==> src/rtl/logic_pod_compression_if.sv <==
// Bus bundle for the logic-pod run-length compressor.
//
// Signals:
//   din[15:0]       16 samples per clock, din[0] is the earliest sample
//   din_valid       din is consumed only when 1
//   flush           force emission of the open run, if any
//   run_valid       run_data holds a completed run record (single-cycle pulse)
//   run_data[15:0]  [15]=level, [14:0]=count of constant words
//   lit_valid       lit_data holds a literal record (single-cycle pulse)
//   lit_data[15:0]  raw din word
//
// Modports:
//   master - the producer of samples and consumer of records
//   slave  - the compressor
interface logic_pod_compression_if;
    logic [15:0] din;
    logic        din_valid;
    logic        flush;
    logic        run_valid;
    logic [15:0] run_data;
    logic        lit_valid;
    logic [15:0] lit_data;

    modport master (
        output din, din_valid, flush,
        input  run_valid, run_data, lit_valid, lit_data
    );

    modport slave (
        input  din, din_valid, flush,
        output run_valid, run_data, lit_valid, lit_data
    );
endinterface

==> src/rtl/logic_pod_compression.sv <==
// Run-length compressor for one logic-pod sample lane.
//
// All-0 / all-1 words are merged into run records; any other word is passed
// through as a literal record.
//
// Ports:
//   clk    capture clock, rising edge
//   rst_n  asynchronous active-low reset
//   bus    logic_pod_compression_if.slave (din/din_valid/flush in,
//          run_valid/run_data/lit_valid/lit_data out)
//
// Handshake: din is taken on every rising edge where din_valid=1; there is no
// backpressure. run_valid and lit_valid are single-cycle pulses valid in the
// cycle after the causing edge, and the downstream must accept every pulse.
// When both pulse together, the run record precedes the literal in the stream.
module logic_pod_compression #(
    parameter int MAX_RUN = 32767
) (
    input  logic                          clk,
    input  logic                          rst_n,
    logic_pod_compression_if.slave        bus
);

    localparam logic [14:0] MAX_C = 15'(MAX_RUN);

    logic        run_valid_q, run_valid_d;
    logic [15:0] run_data_q,  run_data_d;
    logic        lit_valid_q, lit_valid_d;
    logic [15:0] lit_data_q,  lit_data_d;
    logic        run_open_q,  run_open_d;
    logic        run_level_q, run_level_d;
    logic [14:0] run_count_q, run_count_d;
    // A flushed single-word run that could not be emitted in its own cycle
    // because the run lane was already busy; it always has count 1.
    logic        pend_q,       pend_d;
    logic        pend_level_q, pend_level_d;

    logic        is_const;
    logic        word_level;
    logic        run_emit;

    always_comb begin
        run_valid_d  = 1'b0;
        run_data_d   = run_data_q;
        lit_valid_d  = 1'b0;
        lit_data_d   = lit_data_q;
        run_open_d   = run_open_q;
        run_level_d  = run_level_q;
        run_count_d  = run_count_q;
        pend_d       = 1'b0;
        pend_level_d = pend_level_q;
        run_emit     = 1'b0;
        is_const     = (bus.din == 16'h0000) || (bus.din == 16'hFFFF);
        word_level   = bus.din[0];

        // A pending record implies no run was open, so no word below can
        // also want the run lane from an old run in this cycle.
        if (pend_q) begin
            run_valid_d = 1'b1;
            run_data_d  = {pend_level_q, 15'd1};
            run_emit    = 1'b1;
        end

        if (bus.din_valid) begin
            if (is_const) begin
                if (run_open_q && (run_level_q == word_level) && (run_count_q < MAX_C)) begin
                    run_count_d = run_count_q + 15'd1;
                end else begin
                    // Level change or saturated count closes the old run.
                    if (run_open_q) begin
                        run_valid_d = 1'b1;
                        run_data_d  = {run_level_q, run_count_q};
                        run_emit    = 1'b1;
                    end
                    run_open_d  = 1'b1;
                    run_level_d = word_level;
                    run_count_d = 15'd1;
                end
            end else begin
                lit_valid_d = 1'b1;
                lit_data_d  = bus.din;
                if (run_open_q) begin
                    run_valid_d = 1'b1;
                    run_data_d  = {run_level_q, run_count_q};
                    run_open_d  = 1'b0;
                    run_count_d = 15'd0;
                end
            end
        end

        // Flush acts on the run as left by this cycle's word. If the run lane
        // is already taken, the (fresh, count 1) run goes out next cycle.
        if (bus.flush && run_open_d) begin
            if (run_emit) begin
                pend_d       = 1'b1;
                pend_level_d = run_level_d;
            end else begin
                run_valid_d = 1'b1;
                run_data_d  = {run_level_d, run_count_d};
            end
            run_open_d  = 1'b0;
            run_count_d = 15'd0;
        end
    end

    always_ff @(posedge clk or negedge rst_n) begin
        if (!rst_n) begin
            run_valid_q  <= 1'b0;
            run_data_q   <= 16'h0000;
            lit_valid_q  <= 1'b0;
            lit_data_q   <= 16'h0000;
            run_open_q   <= 1'b0;
            run_level_q  <= 1'b0;
            run_count_q  <= 15'd0;
            pend_q       <= 1'b0;
            pend_level_q <= 1'b0;
        end else begin
            run_valid_q  <= run_valid_d;
            run_data_q   <= run_data_d;
            lit_valid_q  <= lit_valid_d;
            lit_data_q   <= lit_data_d;
            run_open_q   <= run_open_d;
            run_level_q  <= run_level_d;
            run_count_q  <= run_count_d;
            pend_q       <= pend_d;
            pend_level_q <= pend_level_d;
        end
    end

    assign bus.run_valid = run_valid_q;
    assign bus.run_data  = run_data_q;
    assign bus.lit_valid = lit_valid_q;
    assign bus.lit_data  = lit_data_q;

endmodule

==> src/flat_wrapper.sv <==
// flat-port wrapper written by rule: the top's interface ports become plain ports
module logic_pod_compression_flat 
#(
    parameter int MAX_RUN = 32767
)
  (clk, rst_n, bus_din, bus_din_valid, bus_flush, bus_run_valid, bus_run_data, bus_lit_valid, bus_lit_data);
  logic_pod_compression_if bus_i ();
  input  logic clk;
  input  logic rst_n;
  input wire logic [$bits(bus_i.din)-1:0] bus_din;
  input wire logic [$bits(bus_i.din_valid)-1:0] bus_din_valid;
  input wire logic [$bits(bus_i.flush)-1:0] bus_flush;
  output wire logic [$bits(bus_i.run_valid)-1:0] bus_run_valid;
  output wire logic [$bits(bus_i.run_data)-1:0] bus_run_data;
  output wire logic [$bits(bus_i.lit_valid)-1:0] bus_lit_valid;
  output wire logic [$bits(bus_i.lit_data)-1:0] bus_lit_data;
  assign bus_i.din = bus_din;
  assign bus_i.din_valid = bus_din_valid;
  assign bus_i.flush = bus_flush;
  assign bus_run_valid = bus_i.run_valid;
  assign bus_run_data = bus_i.run_data;
  assign bus_lit_valid = bus_i.lit_valid;
  assign bus_lit_data = bus_i.lit_data;
  logic_pod_compression #(.MAX_RUN(MAX_RUN)) u_core (.clk(clk), .rst_n(rst_n), .bus(bus_i));
endmodule
==> config.mk <==
export PLATFORM = ihp-sg13g2
export DESIGN_NAME = logic_pod_compression_flat
export DESIGN_NICKNAME = d
export VERILOG_FILES = /design/src/rtl/logic_pod_compression_if.sv /design/src/rtl/logic_pod_compression.sv /design/src/flat_wrapper.sv
export SDC_FILE = /design/constraint.sdc
export NUM_CORES = 1
export LEC_CHECK = 0
export BUFFER_PORTS_ARGS = -buffer_cell sg13g2_buf_4
export CORE_ASPECT_RATIO = 2
export CORE_MARGIN = 25
export CORE_UTILIZATION = 45
export DETAILED_ROUTE_END_ITERATION = 8
export PLACE_DENSITY = 0.68
export SETUP_SLACK_MARGIN = 0.15
export SLEW_MARGIN = 0
export SYNTH_ARGS = -nofsm -noshare
export SYNTH_HDL_FRONTEND = slang
export SYNTH_SLANG_ARGS = --single-unit
export TNS_END_PERCENT = 5
==> constraint.sdc <==
create_clock -name clk -period 4.1 [get_ports clk]
set_input_delay 0.41 -clock clk [delete_from_list [all_inputs] [get_ports clk]]
set_output_delay 0.41 -clock clk [all_outputs]
set_load 0.01 [all_outputs]
# ---- Word-level counts from Yosys, hierarchy flattened
# Index checks and enable logic that the tools add are counted.
dict set report classes {
  bitwise_logic 1
  magnitude_cmp 1
  add_sub_neg 1
  muxes 32
  n_eq_ne 2
  reduce_logical 7
}
# operator count
set ops {}
lappend ops {{16-bit 2-to-1 mux} 7}
lappend ops {{15-bit 2-to-1 mux} 5}
lappend ops {{1-bit 2-to-1 mux} 20}
lappend ops {{16-bit equality test (second input constant)} 1}
lappend ops {{16-bit logical NOT} 1}
lappend ops {{15-bit by 1-bit adder with 15-bit output (second input constant)} 1}
lappend ops {{15-bit < comparator (second input constant)} 1}
lappend ops {{2-bit AND reduction} 2}
lappend ops {{1-bit logical AND} 3}
lappend ops {{1-bit equality test} 1}
lappend ops {{1-bit logical OR} 1}
lappend ops {{1-bit inverter} 1}
dict set report totals {
  input_bits 20
  word_cells 53
  output_inout_bits 34
  regBits 53
}

# ---- Logic depth before layout (Yosys ltp)
# Gate-level depths: netlist (run 1).
dict set report depth {
  word_depth 8
  depth_mapped 10
}

# ---- Worst setup path after synthesis (run 1)
# OpenSTA, ideal clock, no wires.
dict set report synth_path {
  path_type {input to register}
  from {input bus_din[13]}
  to {register u_core.run_data_q[8], in the netlist u_core.bus.run_data[8]}
  arrival_time_ns 1.557
  setup_ns 0.118
  path_stages 9
  slack_ns 2.425
  path_cell_list {nor4_2 -> nand4_1 -> nand3_1 -> buf_8 -> nor2b_2 -> buf_8 -> nand2_2 -> buf_8 -> mux2_1}
}
dict set report synth_via {
  elab_chain_len 6
}
# item line
set synth_lines {}
lappend synth_lines {{start: declaration} flat_wrapper.sv:10} ;# input wire logic [$bits(bus_i.din)-1:0] bus_din;
lappend synth_lines {{16-bit equality test or 16-bit logical NOT (tied branches)} logic_pod_compression.sv:53} ;# is_const = (bus.din == 16'h0000) || (bus.din == 16'hFFFF);
lappend synth_lines {{1-bit logical OR (*)} logic_pod_compression.sv:53}
lappend synth_lines {{15-bit 2-to-1 mux, or another cell as far along} logic_pod_compression.sv:65} ;# if (is_const) begin
lappend synth_lines {{15-bit 2-to-1 mux, or another cell as far along} logic_pod_compression.sv:64} ;# if (bus.din_valid) begin
lappend synth_lines {{16-bit 2-to-1 mux or 1-bit logical AND (tied branches)} {logic_pod_compression.sv:94, logic_pod_compression.sv:93}}
lappend synth_lines {{16-bit 2-to-1 mux (*)} logic_pod_compression.sv:93} ;# if (bus.flush && run_open_d) begin
lappend synth_lines {{net u_core.run_data_d[8]} logic_pod_compression.sv:27} ;# logic [15:0] run_data_q, run_data_d;
lappend synth_lines {{end signal: assignment} logic_pod_compression.sv:119} ;# run_data_q <= run_data_d;
lappend synth_lines {{end: declaration} logic_pod_compression.sv:27}
# The timed path passes the listed nets; every way through them passes the cells marked *.
# A chain may end at the register's enable or synchronous reset.

# ---- Worst setup path in the final report (run 1)
dict set report layout_path {
  from {input bus_din[13]}
  to {register u_core.run_data_q[2], in the netlist u_core.bus.run_data[2]}
}
# Same word-level chain as after synthesis.

==> impl_metrics.yaml, run 1 <==
run_status:
  status: "finished, final reports clean"
sta:
  max_freq_mhz: 529
  finalCritPeriodShare_pct: 46.1
  drv_fanout: 0
  setup_tns_ns: 0
  finalCriticalPeriod_ns: 1.89
  rsz0062_at_grt: "false"
  clock_skew_ns: 0.00486
  fin_ws_ns: 2.21
  final_hold_viol_count: 0
  max_slew_margin_pct: 85.0
  hold_ws_ns: 0.318
  setup_viol_count_final: 0
  worstMarginPinSlew_ns: 0.377
  slew_viol_final: 0
setup_path:
  critical_path.most_common_cell: "buf_1"
  worstPathArrival_ns: 1.95
  cp_slowest_cell: "nand4_1"
  startpoint_type: "input pin"
  critPathKind: "in -> reg"
  cp_top_family: "simple AND/OR/NAND/NOR gates"
  worstPathCellList: "buf_4 -> nor4_2 -> nand4_1 -> nand3_1 -> nor2b_2 -> buf_1 -> nand2_2 -> buf_1 -> mux2_1"
  cp-end-kind: "register"
  crit_required_ns: 4.16
  path_buf_inv: 3
  critical_path.max_stage_delay_ns: 0.30
  cp_max_fo: 8
logic_synthesis:
  yosysUniqueCellTypes: 29
  syn_area_sq_um: 4970
  yosys.area_share.simple_pct: 14.7
  synth_top_area_share_pct: 52.2
  ys_seq_area_share_pct: 52.2
  synth.area.mux_share_pct: 18.2
  synth_compound_area_share_pct: 7.04
  ys_warn_count: 1
  syn_area_per_cell_sq_um: 20.5
  synth_comb_area_leader: "multiplexers"
  syn_nets: 263
  synthTopCellsByArea: "dfrbpq_1 (52%), mux2_1 (18%), o21ai_1 (5.8%)"
  ys_ff_latch: 53
  synth_top_cell_by_area: "dfrbpq_1"
  synth_xor_area_share_pct: 4.38
  syn_inst: 243
layout:
  fill_cells: 575
  area_delta_synth_final_pct: 20.2
  stdcell_area_sq_um: 5980
  regArea_sq_um: 2600
  antenna_cells: 0
  drive_above_1_share_pct: 22.2
  nets: 335
  multiInputGateArea_sq_um: 2200
routing:
  vias: 2034
  wl_per_cell_um: 30.7
  ant_nets: 0
  drt_pass1_iterations: 4
  viasPerCell: 6.44
  dr.first_iter.drc_count: 105
  drc: 0
  drt_wl_total_um: 9690
pwr:
  switching_power_uw: 164
  power_leakage_nw: 322
  pwr-share-clk_pct: 26.6
  powerDensity_nw_per_um2: 181
  p_int_uw: 920
  p_comb_share_pct: 7.0
  power_frac_seq_pct: 66.4
  vdd_ir_drop_max_uv: 1680
  sw_frac_of_total_pct: 15.2
floorplan:
  tap_cells: 0
  dieArea_sq_um: 24700
  rows: 38
  initial_utilization_pct: 47.1
  die_h_um: 199
  coreArea_sq_um: 10500
  ioPinCount: 54
  die_w_um: 124
place:
  placed_cell_area_sq_um: 5750
  port_buffers: 53
  post-place-ws_ns: 2.01
  hpwl_um: 7560
  gp_congestion: 0.533
cts:
  cts_setup_buffers: 0
  cts_tree: "built"
  clk_root_buffer_cell: "buf_8"
  cts.repair.resized: 0
  clk_pin_slew_ns: 0.03
  numCtsBuffers: 9
  cts.path.max_buffers: 2
  ctsHoldBuffers: 0
  clock-sinks: 53
  clkLatencyLatePin_ns: 0.18
  htree_levels: 3
global_routing:
  grt_first_pass_wirelength_um: 14700
  track_usage_pct: 5.62
  grt_overflow: 0
  grt_max_degree: 9
  first_global_vias: 2116
  antenna_found_initial: 0
job:
  cap_violations: 0
worst_hold_path:
  holdCritPathClass: "reg -> reg"
layout by cell type, fill, tap and decap left out, types with 8 or more instances in the layout:
| cell | instances |
|---|---|
| buf_4 | 53 |
| dfrbpq_1 | 53 |
| mux2_1 | 50 |
| o21ai_1 | 32 |
| nor2b_1 | 31 |
| buf_1 | 21 |
| nand4_1 | 9 |
| buf_8 | 9 |
| inv_1 | 8 |
| xnor2_1 | 8 |
path summary, 6_finish.rpt:
kind                                                       from                                end  slack (ns)  cells past startpoint
worst max-delay path                                bus_din[13]   u_core.bus.run_data[2]$_DFF_PN0_        2.21                      9
worst min-delay path            u_core.pend_level_q$_DFFE_PN0P_    u_core.pend_level_q$_DFFE_PN0P_        0.32                      1
worst max register to register  u_core.run_count_q[0]$_DFF_PN0_   u_core.bus.run_data[5]$_DFF_PN0_        2.28                      7
worst min register to register  u_core.pend_level_q$_DFFE_PN0P_    u_core.pend_level_q$_DFFE_PN0P_        0.32                      1
max in group asynchronous                                 rst_n    u_core.run_count_q[1]$_DFF_PN0_        2.83                      4
min in group asynchronous                                 rst_n  u_core.bus.run_data[10]$_DFF_PN0_        0.44                      1
metrics by stage:
stage               instances  power (mW)  utilization, %
finish                    316        1.08            56.7
global route              316        1.12            56.7
CTS                       316        1.09            56.7
detailed placement        304       0.804            54.5
global placement          304       0.803            54.5
floorplan                 243       0.757               -
synth_stat cells, drive strengths merged:
| library cell | number |
|---|---|
| or4 | 1 |
| and4 | 1 |
| o21ai | 32 |
| dfrbpq | 53 |
| a21oi | 3 |
| and3 | 2 |
| nor3 | 1 |
| a221oi | 1 |
| nor2 | 3 |
| nor2b | 32 |
| a21o | 1 |
| inv | 5 |
| buf | 13 |
| nand3 | 4 |
| nor4 | 6 |
| mux2 | 50 |
| nand2 | 8 |
| nand4 | 9 |
| nand3b | 1 |
| xnor2 | 8 |
| or3 | 1 |
| or2 | 1 |
| xor2 | 7 |
cell type report:
cell class,instances,share of cell area (%)
sequential,53,43.4
clock inverter,3,0.273
clock buffer,9,3.55
inverter,5,0.455
multi-input combinational,172,36.9
timing repair buffer,74,15.4
sequential cells by signal, indices dropped and copies added, names as in the netlist:
name	flops
u_core.bus.lit_valid	1
u_core.run_count_q	15
u_core.bus.lit_data	16
u_core.bus.run_data	16
u_core.run_open_q	1
u_core.pend_level_q	1
u_core.pend_q	1
u_core.run_level_q	1
u_core.bus.run_valid	1
worst register-to-register path: cells and delay by family (launching register included):
| kind | cells | stage delay [ns] |
|---|---|---|
| AOI/OAI and AO/OA | 1 | 0.21 |
| DFF | 1 | 0.25 |
| buffers and inverters | 1 | 0.24 |
| muxes | 2 | 0.32 |
| and+or+nand+nor | 3 | 0.69 |
logic make-up (layout without fill, tap and decap cells):
group                     after synthesis  count (layout)
muxes                                  50              50
AOI/OAI and AO/OA                      37              37
xor gates and xnor gates               15              15
DFF                                    53              53
and+or+nand+nor                        70              70
buffers and inverters                  18              91
metal layers:
layer	vias to the layer above	track usage, %	routed length [um]
Metal1	1053	-	-
Metal2	915	15.1	5120
Metal3	66	8.20	4060
Metal4	0	0.0378	510
Metal5	-	0	0
power groups by stage:
stage	clock network, mW	logic, mW	registers (mW)
detailed placement	0	0.0773	0.727
finish	0.289	0.0759	0.720
global placement	0	0.0768	0.727
floorplan	0	0.0285	0.729
global route	0.314	0.0826	0.721
CTS	0.296	0.0779	0.720
No activity file was read; power rests on OpenSTA's default activity.
==> inputs of run 2 (changes only) <==
Clock period 4.1 ns to 1.8 ns, I/O delays scaled along.
==> run 2 against run 1 <==
- utilization rose by 0.95 points
- largest cell class unchanged
- sequential power rose by 130%
- critical endpoint is now u_core.run_count_q[11]$_DFF_PN0_
- final cell count rose by 2.5%
- die area did not move
- routed wire length rose by 1.7%
- flip-flop and latch count did not move
- clock skew fell by 0.00076 ns
- worst setup slack got worse by 2.0 ns
==> impl_metrics.yaml, run 2 (same netlist as run 1, synthesis figures left out) <==
run_status:
  status: "finished, final reports clean"
setup_path:
  critical_path.max_stage_delay_ns: 0.33
  critPathKind: "in -> reg"
  critical_path.most_common_cell: "buf_4"
  crit_required_ns: 1.85
  cp-end-kind: "register"
  worstPathCellList: "buf_4 -> nor4_2 -> nand4_1 -> a21oi_1 -> nand2_1 -> buf_4 -> o21ai_1 -> nor2b_1"
  worstPathArrival_ns: 1.60
  cp_max_fo: 8
  startpoint_type: "input pin"
  cp_slowest_cell: "nand4_1"
pwr:
  vdd_ir_drop_max_uv: 3200
  sw_frac_of_total_pct: 15.1
  switching_power_uw: 372
  p_total_mw: 2.47
  power_leakage_nw: 318
  powerDensity_nw_per_um2: 406
  p_int_mw: 2.10
  power_frac_seq_pct: 66.4
  pwr-share-clk_pct: 26.5
  p_comb_share_pct: 7.1
layout:
  antenna_cells: 0
  stdcell_area_sq_um: 6080
  drive_above_1_share_pct: 24.4
  regArea_sq_um: 2600
  final_cell_mix: "buf_4 (56), dfrbpq_1 (53), mux2_1 (50)"
  multiInputGateArea_sq_um: 2220
  fill_cells: 565
  instances_no_fill: 324
  final_common_cell: "buf_4"
  area_delta_synth_final_pct: 22.2
  nets: 343
routing:
  drc: 0
  dr.first_iter.drc_count: 130
  ant_nets: 0
  wl_per_cell_um: 30.4
  drt_pass1_iterations: 4
  vias: 2069
  drt_wl_total_um: 9860
  viasPerCell: 6.39
sta:
  finalCriticalPeriod_ns: 1.54
  rsz0062_at_grt: "true"
  drv_fanout: 0
  hold_ws_ns: 0.134
  final_hold_viol_count: 0
  max_freq_mhz: 648
  max_slew_margin_pct: 87.9
  clock_skew_ns: 0.00410
  finalCritPeriodShare_pct: 85.7
  setup_viol_count_final: 0
  slew_viol_final: 0
  setup_tns_ns: 0
  worstMarginPinSlew_ns: 0.304
floorplan:
  rows: 38
  ioPinCount: 54
  die_w_um: 124
  initial_utilization_pct: 47.1
  dieArea_sq_um: 24700
  coreArea_sq_um: 10500
  die_h_um: 199
  tap_cells: 0
place:
  hpwl_um: 7780
  placed_cell_area_sq_um: 5810
  post-place-cells: 308
  port_buffers: 53
  gp_congestion: 0.529
cts:
  numCtsBuffers: 9
  ctsHoldBuffers: 0
  cts_tree: "built"
  htree_levels: 3
  clk_pin_slew_ns: 0.03
  clock-sinks: 53
  clk_root_buffer_cell: "buf_8"
  clkLatencyLatePin_ns: 0.18
  cts.path.max_buffers: 2
job:
  cap_violations: 0
global_routing:
  first_global_vias: 2155
  grt_overflow: 0
  track_usage_pct: 5.71
  grt_first_pass_wirelength_um: 15100
  antenna_found_initial: 0
  grt_max_degree: 9
worst_hold_path:
  holdCritPathClass: "in -> reg"
-- run 2: cell count changes in the layout (fill, tap and decap cells not counted), sizes merged --
cell	previous run	this run
buf	83	91
-- run 2: routing by layer --
metal	part of all wire [%]	wire, um	global-route usage, %
Metal2	57	5660	16.0
Metal3	41	4030	7.86
Metal4	1.8	173	0
Metal5	0	0	0
-- run 2: critical path, delay by kind of cell --
kind	cells	cell delay [ns]
AOI/OAI and AO/OA	2	0.29
and+or+nand+nor	4	0.89
buffers and inverters	2	0.23
-- run 2: stage by stage --
stage / setup slack [ns] / util [%]
floorplan: 0.284 / -
global placement: 0.196 / 55.0
detailed placement: 0.0932 / 55.0
CTS: 0.205 / 57.2
global route: 0.148 / 57.6
finish: 0.257 / 57.6
-- run 2: final cells by class --
| type | count | area share (%) |
|---|---|---|
| flip-flops and latches | 53 | 42.7 |
| multi-input cells | 172 | 36.4 |
| repair buffers | 82 | 16.6 |
| clock buffers | 9 | 3.49 |
| clock inverters | 3 | 0.269 |
| inverters | 5 | 0.448 |
-- run 2: final timing paths --
path	endpoint	slack, ns	cells after the start	start
worst min register to register	u_core.bus.lit_data[7]$_DFFE_PN0P_	0.32	1	u_core.bus.lit_data[7]$_DFFE_PN0P_
min in group asynchronous	u_core.run_count_q[6]$_DFF_PN0_	0.22	1	rst_n
max in group asynchronous	u_core.bus.lit_valid$_DFF_PN0_	1.04	3	rst_n
worst max-delay path	u_core.run_count_q[11]$_DFF_PN0_	0.26	8	bus_din[13]
worst max register to register	u_core.bus.run_data[7]$_DFF_PN0_	0.29	7	u_core.run_count_q[0]$_DFF_PN0_
worst min-delay path	u_core.run_open_q$_DFF_PN0_	0.13	2	bus_flush
-- run 2: timing repair --
| item | in CTS | in global routing |
|---|---|---|
| gates resized for setup | 0 | 1 |
| setup buffers | 0 | 4 |
| setup endpoints to repair | 0 | 16 |
-- run 2: power by group through the flow --
| stage | sequential, mW | clock (mW) | combinational (mW) |
|---|---|---|---|
| after detailed placement | 1.66 | 0 | 0.179 |
| after floorplan | 1.66 | 0 | 0.0648 |
| after global routing | 1.64 | 0.708 | 0.191 |
| after global placement | 1.65 | 0 | 0.178 |
| after CTS | 1.64 | 0.667 | 0.180 |
| final | 1.64 | 0.654 | 0.176 |
==> inputs of run 3 (changes only) <==
==> constraint.sdc (replaced) <==
create_clock -name clk -period 1.8 [get_ports clk]
set_input_delay 0.36 -clock clk [delete_from_list [all_inputs] [get_ports clk]]
set_output_delay 0.36 -clock clk [all_outputs]
set_load 0.01 [all_outputs]
==> run 3 against run 2 <==
- utilization up 0.40 points
- clock skew about the same
- clock-buffer cell count unchanged
- final cell count up 1.5%
- via count down 0.24%
- register-to-register slack about the same
- first-iteration DRC count up 27%
- combinational power about the same
- die area unchanged
==> impl_metrics.yaml, run 3 (same netlist as run 1, synthesis figures left out) <==
run_status:
  status: "finished, final reports clean"
setup_path:
  crit_required_ns: 1.85
  cp-end-kind: "register"
  cp_slowest_cell: "or4_1"
  worstPathArrival_ns: 1.57
  cp_max_fo: 8
  critPathKind: "in -> reg"
  critical_path.max_stage_delay_ns: 0.30
  worstPathCellList: "buf_4 -> nand4_1 -> or4_1 -> a21oi_1 -> nand2_1 -> buf_2 -> o21ai_1 -> nor2b_1"
  startpoint_type: "input pin"
layout:
  drive_above_1_share_pct: 23.4
  nets: 348
  final_cell_mix: "buf_4 (54), dfrbpq_1 (53), mux2_1 (50)"
  area_delta_synth_final_pct: 23.1
  instances_no_fill: 329
  final_common_cell: "buf_4"
  antenna_cells: 0
  utilization_pct: 58.0
floorplan:
  dieArea_sq_um: 24700
  rows: 38
  die_h_um: 199
  coreArea_sq_um: 10500
  ioPinCount: 54
  tap_cells: 0
  initial_utilization_pct: 47.1
  die_w_um: 124
sta:
  max_slew_margin_pct: 90.4
  clock_skew_ns: 0.00439
  final_hold_viol_count: 0
  fin_ws_ns: 0.286
  slew_viol_final: 0
  finalCriticalPeriod_ns: 1.51
  finalCritPeriodShare_pct: 84.1
  rsz0062_at_grt: "false"
  worstMarginPinSlew_ns: 0.241
  setup_viol_count_final: 0
  drv_fanout: 0
  max_freq_mhz: 660
  setup_tns_ns: 0
global_routing:
  grtUsagemetal4_pct: 0
  track_usage_pct: 5.63
  grt_first_pass_wirelength_um: 14800
  grt_max_degree: 9
  antenna_found_initial: 0
  grt.metal3_usage_pct: 7.33
  first_global_vias: 2059
  gr-usage-metal2_pct: 16.3
  grt_overflow: 0
  grt_busiest_layer: "Metal2"
place:
  gp_congestion: 0.536
  port_buffers: 53
  post-place-cells: 314
  hpwl_um: 8090
  post-place-ws_ns: 0.108
cts:
  clk_pin_slew_ns: 0.03
  clock-sinks: 53
  htree_levels: 3
  cts.path.max_buffers: 2
  cts_tree: "built"
  clkLatencyLatePin_ns: 0.18
  numCtsBuffers: 9
  clk_root_buffer_cell: "buf_8"
routing:
  viasPerCell: 6.27
  drt_pass1_iterations: 4
  dr.first_iter.drc_count: 165
  wl_per_cell_um: 29.9
  drc: 0
  vias: 2064
  ant_nets: 0
  drt_wl_total_um: 9840
worst_hold_path:
  holdCritPathClass: "in -> reg"
pwr:
  powerDensity_nw_per_um2: 403
  power_leakage_nw: 311
  vdd_ir_drop_max_uv: 1950
job:
  cap_violations: 0
==> run 3: cell types whose count changed in the layout (fill, tap and decap cells not counted) <==
cell	delta
buf_1	+6
nor4_1	+1
nor4_2	-1
buf_2	-1
buf_8	+2
buf_4	-2
==> run 3: per-stage QoR <==
step	power, mW	cell area (sq um)	hold slack [ns]
2_1_floorplan	1.72	4970	0.299
3_3_place_gp	1.83	5860	0.312
3_5_place_dp	1.84	5860	0.314
4_1_cts	2.49	6090	0.305
5_1_grt	2.54	6120	0.306
6_report	2.47	6120	0.315
==> run 3: what timing repair did <==
item                                    4_1_cts  5_1_grt
gates resized for setup                       0        0
endpoints found under the hold margin         0        0
setup buffers                                 0        3
hold buffers                                  0        0
endpoints found under the setup margin        0       18
==> run 3: layout make-up <==
class	instances	area (sq um)
Sequential cell	53	2600
Clock inverter	3	16.3
Inverter	5	27.2
Multi-Input combinational cell	172	2200
Timing Repair Buffer	87	1060
Fill cell	592	4430
Clock buffer	9	212
==> run 3: critical path, delay by kind of cell <==
family          cells  cell delay, ns
compound gates      2            0.32
buf+inv             2            0.23
simple gates        4            0.67
==> run 3: layer usage <==
layer	up-vias	wire (um)
Metal5	-	0
Metal4	0	289
Metal3	41	3830
Metal2	944	5720
Metal1	1079	-
==> run 3: worst paths after layout <==
| kind | startpoint | end | slack (ns) | depth (start not counted) |
|---|---|---|---|---|
| max | bus_din[6] | u_core.run_count_q[8]$_DFF_PN0_ | 0.29 | 8 |
| min | bus_flush | u_core.run_open_q$_DFF_PN0_ | 0.31 | 2 |
| max reg2reg | u_core.run_count_q[4]$_DFF_PN0_ | u_core.bus.run_data[4]$_DFF_PN0_ | 0.29 | 8 |
| min reg2reg | u_core.bus.lit_data[3]$_DFFE_PN0P_ | u_core.bus.lit_data[3]$_DFFE_PN0P_ | 0.31 | 1 |
| max in group asynchronous | rst_n | u_core.pend_level_q$_DFFE_PN0P_ | 0.89 | 3 |
| min in group asynchronous | rst_n | u_core.run_count_q[8]$_DFF_PN0_ | 0.40 | 1 |
==> run 3: power breakdown <==
part / internal (mW) / switching (mW)
combinational: 0.101 / 0.0784
clock: 0.373 / 0.275
sequential: 1.63 / 0.0128
total: 2.10 / 0.366
